<file path="config.mk">
export PLATFORM = asap7
export DESIGN_NAME = serial_subtractor
export DESIGN_NICKNAME = d
export VERILOG_FILES = /design/src/rtl/serial_subtractor_pkg.sv /design/src/rtl/serial_subtractor_full_subtractor.sv /design/src/rtl/serial_subtractor.sv
export SDC_FILE = /design/constraint.sdc
export NUM_CORES = 1
export LEC_CHECK = 0
export ABC_CLOCK_PERIOD_IN_PS = 410
export BUFFER_PORTS_ARGS = -buffer_cell BUFx2_ASAP7_75t_R
export CORE_MARGIN = 1
export CORE_UTILIZATION = 45
export CORNER = WC
export CTS_CLUSTER_SIZE = 12
export DETAILED_ROUTE_END_ITERATION = 8
export PLACE_DENSITY = 0.66
export SLEW_MARGIN = 5
export SYNTH_ARGS = -nofsm -noshare
export SYNTH_HDL_FRONTEND = slang
export SYNTH_SLANG_ARGS = --single-unit
</file>
<file path="constraint.sdc">
# times in ps, capacitances in fF
create_clock -name clk -period 410 [get_ports clk]
set_input_delay 82 -clock clk [delete_from_list [all_inputs] [get_ports clk]]
set_output_delay 82 -clock clk [all_outputs]
set_load 2 [all_outputs]
</file>
<file path="src/rtl/serial_subtractor_pkg.sv">
// serial_subtractor_pkg: state encoding shared by the serial subtractor files
package serial_subtractor_pkg;
   typedef enum logic [1:0] {
      S_IDLE  = 2'd0,
      S_SHIFT = 2'd1,
      S_DONE  = 2'd2
   } state_e;
endpackage

</file>
<file path="src/rtl/serial_subtractor_full_subtractor.sv">
// full_subtractor: one-bit x - y - bin cell with borrow out
module full_subtractor (
   input  logic x,
   input  logic y,
   input  logic bin,
   output logic diff,
   output logic bout
);
   assign diff = x ^ y ^ bin;
   assign bout = (~x & y) | (~(x ^ y) & bin);
endmodule

</file>
<file path="src/rtl/serial_subtractor.sv">
// serial_subtractor: bit-serial a - b, LSB first, behind a start/done handshake
module serial_subtractor
   import serial_subtractor_pkg::*;
#(
   parameter int WIDTH = 8,
   parameter int CNT_W = $clog2(WIDTH + 1)
) (
   input  logic             clk,
   input  logic             rst_n,
   input  logic             start,
   input  logic [WIDTH-1:0] a,
   input  logic [WIDTH-1:0] b,
   output logic             busy,
   output logic             done,
   output logic [WIDTH-1:0] diff,
   output logic             borrow_out
);
   state_e           state_q, state_d;
   logic [WIDTH-1:0] a_sr_q, a_sr_d, b_sr_q, b_sr_d, res_q, res_d, diff_q, diff_d;
   logic [CNT_W-1:0] cnt_q, cnt_d;
   logic             borrow_q, borrow_d, borrow_out_q, borrow_out_d;
   logic             d_bit, bout_bit, last;

   full_subtractor u_cell (
      .x   (a_sr_q[0]),
      .y   (b_sr_q[0]),
      .bin (borrow_q),
      .diff(d_bit),
      .bout(bout_bit)
   );

   assign last       = cnt_q == CNT_W'(WIDTH - 1);
   assign busy       = state_q == S_SHIFT;
   assign done       = state_q == S_DONE;
   assign diff       = diff_q;
   assign borrow_out = borrow_out_q;

   always_comb begin
      state_d      = state_q;
      a_sr_d       = a_sr_q;
      b_sr_d       = b_sr_q;
      res_d        = res_q;
      cnt_d        = cnt_q;
      borrow_d     = borrow_q;
      diff_d       = diff_q;
      borrow_out_d = borrow_out_q;
      if (state_q != S_SHIFT && start) begin
         state_d  = S_SHIFT;
         a_sr_d   = a;
         b_sr_d   = b;
         borrow_d = 1'b0;
         cnt_d    = '0;
      end else if (state_q == S_SHIFT) begin
         a_sr_d   = a_sr_q >> 1;
         b_sr_d   = b_sr_q >> 1;
         res_d    = {d_bit, res_q[WIDTH-1:1]};
         borrow_d = bout_bit;
         cnt_d    = cnt_q + CNT_W'(1);
         // publish the completed word only on the final bit so diff never shows a partial result
         if (last) begin
            state_d      = S_DONE;
            diff_d       = {d_bit, res_q[WIDTH-1:1]};
            borrow_out_d = bout_bit;
         end
      end else begin
         state_d = S_IDLE;
      end
   end

   always_ff @(posedge clk or negedge rst_n) begin
      if (!rst_n) begin
         state_q      <= S_IDLE;
         a_sr_q       <= '0;
         b_sr_q       <= '0;
         res_q        <= '0;
         cnt_q        <= '0;
         borrow_q     <= 1'b0;
         diff_q       <= '0;
         borrow_out_q <= 1'b0;
      end else begin
         state_q      <= state_d;
         a_sr_q       <= a_sr_d;
         b_sr_q       <= b_sr_d;
         res_q        <= res_d;
         cnt_q        <= cnt_d;
         borrow_q     <= borrow_d;
         diff_q       <= diff_d;
         borrow_out_q <= borrow_out_d;
      end
   end
endmodule
</file>
==> results_dict.tcl <==
set metrics [dict create \
    hold_start "a[7]" \
    viasPerCell 6.07 \
    num_vias 1961 \
    hold_path.class "input pin to flip-flop" \
    critPathMaxStageDelay_ps 122 \
    cts_buffers 5 \
    finalMaxSlewViolations 0 \
    hpwl_um 346 \
    die_area_um2 101 \
    wl_per_cell_um 1.51 \
    final_cell_mix "47 x BUFx2, 39 x DFFASRHQNx1, 39 x TIEHIx1, 32 x INVx1" \
    drc_errors 0 \
    wirelength_um 488 \
    worstSetupPathType "flip-flop to output port" \
    synth_area_leaders "DFFASRHQNx1 51%, AO221x1 7.0%, OA21x2 5.6%" \
    rr_worst_depth 5 \
    htree_levels 2 \
    drtIter0Drc 80 \
    yosysWarnings 1 \
    power_density_mw_per_mm2 13500 \
    crit_buf_inv 3 \
    layout.cells.most_common "BUFx2" \
    firstDrtPassIters 4 \
    clock_path_buffers 2 \
    grt_pass1_wl_um 809 \
    finalCriticalPeriod_ps 389 \
    rows 29 \
    worst_path_dominant_cell_family "flip-flops" \
    maxCapViolations 0 \
    clockPowerShare 0.112 \
    wl_m2_um 187 \
    required_ps 328 \
    rrSetupSlack_ps 45 \
    yosys.area.top_type "DFFASRHQNx1" \
    diodes 0 \
    io_pins 30 \
    worst-path-max-fanout 4 \
    clk_latency_ps 79 \
    antenna_left 0 \
    cts_tree "built" \
    relSlewSlack 0.201 \
    crit_chain "INVx2 -> NAND2x1 -> INVx1 -> BUFx2" \
    clock-sinks 39 \
    fin_tns_setup_ps 0 \
    syn_avg_cell_area_um2 0.153 \
    p_int_uw 302 \
    cp-start-kind "flip-flop" \
    crit_slowest_cell "DFFASRHQNx1" \
    min_to "a_sr_q[7]$_DFFE_PN0P_" \
    clockRootBuffer "BUFx2" \
    hold_depth 2 \
    worst_ep_arrival_time_ps 307 \
    ys_types 29 \
    grt_usage 0.0631 \
    regToRegStartpoint "cnt_q[2]$_DFFE_PN0P_" \
    hold_viol_final 0 \
    die_w_um 10.0 \
    end_kind "output port" \
    max_freq_mhz 2570 \
    yosys.area.top_type_share 0.509 \
    power.switching_uw 174 \
    r2r-end "diff[6]$_DFFE_PN0P_" \
    die_h_um 10.0 \
    core_area_um2 62.6 \
    numPortBuffers 29 \
    fin_skew_ps 8.62 \
    p_seq_frac 0.391 \
    fin_util 0.564 \
    synth_area_um2 29.0 \
    yosysSeqAreaShare 0.509 \
    nFillCells 381 \
    routed-wl-m3_um 232 \
    grt-ovfl-total 0 \
    pwr-share-comb 0.497 \
    status "complete, no violations" \
    first_global_vias 1831 \
    synthCells 190 \
    final_nets 284 \
    rsz0062_at_grt "false" \
    setup_viol 0 \
    start_util 0.464 \
    max-vdd-ir-drop_mv 2.99 \
    place_congestion 0.520 \
    grt_max_degree 40 \
    sw_frac_of_total 0.365 \
    cellLeakagePower_nw 300 \
    route.m4.wl_um 52 \
    synth_seq_cells 39 \
    tightest_slew_ps 256 \
    path_clk_slew_ps 54 \
    holdWs_ps 41.5 \
    drive_gt1_frac 0.309 \
    top_layer "M5" \
    syn2layout_area_growth_pct 21.5 \
    post-route-period-util 0.950 \
]
==> worst reg2reg max path, delay by kind of cell, from the launching register on <==
family                 cells  stage delay (ps)
buffers and inverters      2               83
AO/OA/AOI/OAI              1               32
flip-flops                 1              105
AND/OR/NAND/NOR            2              120
==> how the worst max path moves through the flow <==
| stage | end | startpoint | cells past startpoint | slack, ps |
|---|---|---|---|---|
| 3_3_place_gp | diff[6]$_DFFE_PN0P_ | cnt_q[2]$_DFFE_PN0P_ | 5 | 62 |
| 5_1_grt | busy | state_q[0]$_DFFE_PN0P_ | 4 | 1 |
| 6_report | busy | state_q[0]$_DFFE_PN0P_ | 4 | 21 |
| 4_1_cts | busy | state_q[0]$_DFFE_PN0P_ | 4 | 6 |
| 3_5_place_dp | diff[6]$_DFFE_PN0P_ | cnt_q[2]$_DFFE_PN0P_ | 5 | 55 |
| 2_1_floorplan | busy | state_q[0]$_DFFE_PN0P_ | 4 | 50 |
==> through the flow <==
| step | setup WS, ps | area [µm²] | total power [mW] | cells |
|---|---|---|---|---|
| 6_report | 20.6 | 35.3 | 0.475 | 323 |
| 5_1_grt | 1.06 | 35.3 | 0.496 | 323 |
| 4_1_cts | 6.48 | 35.1 | 0.476 | 321 |
| 3_5_place_dp | 55.2 | 34.3 | 0.424 | 313 |
| 3_3_place_gp | 61.6 | 34.3 | 0.422 | 313 |
| 2_1_floorplan | 50.1 | 30.7 | 0.385 | 228 |
==> cell usage after synthesis <==
library cell and instances:
AO31x2 2, AND2x2 1, INVx2 1, BUFx2 13, AND3x1 8, OR4x1 1
AND5x1 8, OA211x2 4, INVx8 1, AND4x1 1, FAx1 1, OR3x2 1
OR2x2 1, OR3x1 1, INVx1 33, BUFx3 1, OA21x2 16, BUFx6f 1
AO21x1 4, NAND2x1 3, OA31x2 2, NOR2x1 16, AO221x1 14, TIEHIx1 1
NOR3x1 1, OAI21x1 1, AOI21x1 13, DFFASRHQNx1 39, OR5x1 1
==> flip-flops by register name, indices dropped and copies added, names as in the netlist <==
signal      cells
borrow_out      1
cnt_q           4
borrow_q        1
b_sr_q          8
diff            8
a_sr_q          8
res_q           7
state_q         2
==> power groups by stage <==
stage	registers [mW]	logic [mW]	clock network, mW
floorplan	0.189	0.196	0
finish	0.186	0.236	0.0535
global route	0.189	0.250	0.0579
detailed placement	0.189	0.235	0
CTS	0.186	0.235	0.0547
global placement	0.189	0.233	0
==> routing by layer <==
metal / up-vias / track usage
M1: 759 / -
M2: 1084 / 0.140
M3: 97 / 0.121
M4: 21 / 0.0306
M5: 0 / 0.0183
M6: 0 / 0
M7: - / 0
==> timing repair <==
action | 4_1_cts | 5_1_grt
hold buffers | 0 | 0
resized for setup | 0 | 1
setup endpoints to repair | 0 | 2
setup buffers | 0 | 2
==> area by class of cell <==
| class | count | area, µm² | area share |
|---|---|---|---|
| flip-flops and latches | 39 | 14.8 | 0.419 |
| multi-input cells | 100 | 11.4 | 0.322 |
| repair buffers | 44 | 3.24 | 0.0918 |
| tie cells | 39 | 1.71 | 0.0484 |
| well taps | 58 | 1.69 | 0.0480 |
| inverters | 35 | 1.66 | 0.0471 |
| clock buffers | 7 | 0.744 | 0.0211 |
| clock inverters | 1 | 0.0729 | 0.00207 |
==> logic make-up after synthesis <==
| logic type | after synthesis | synth area share |
|---|---|---|
| simple gates | 43 | 0.143 |
| other cells | 1 | 0.00151 |
| flops | 39 | 0.509 |
| compound gates | 56 | 0.242 |
| fa+ha+maj | 1 | 0.00703 |
| buf+inv | 50 | 0.0974 |
Power figures use the tool's default switching activity.
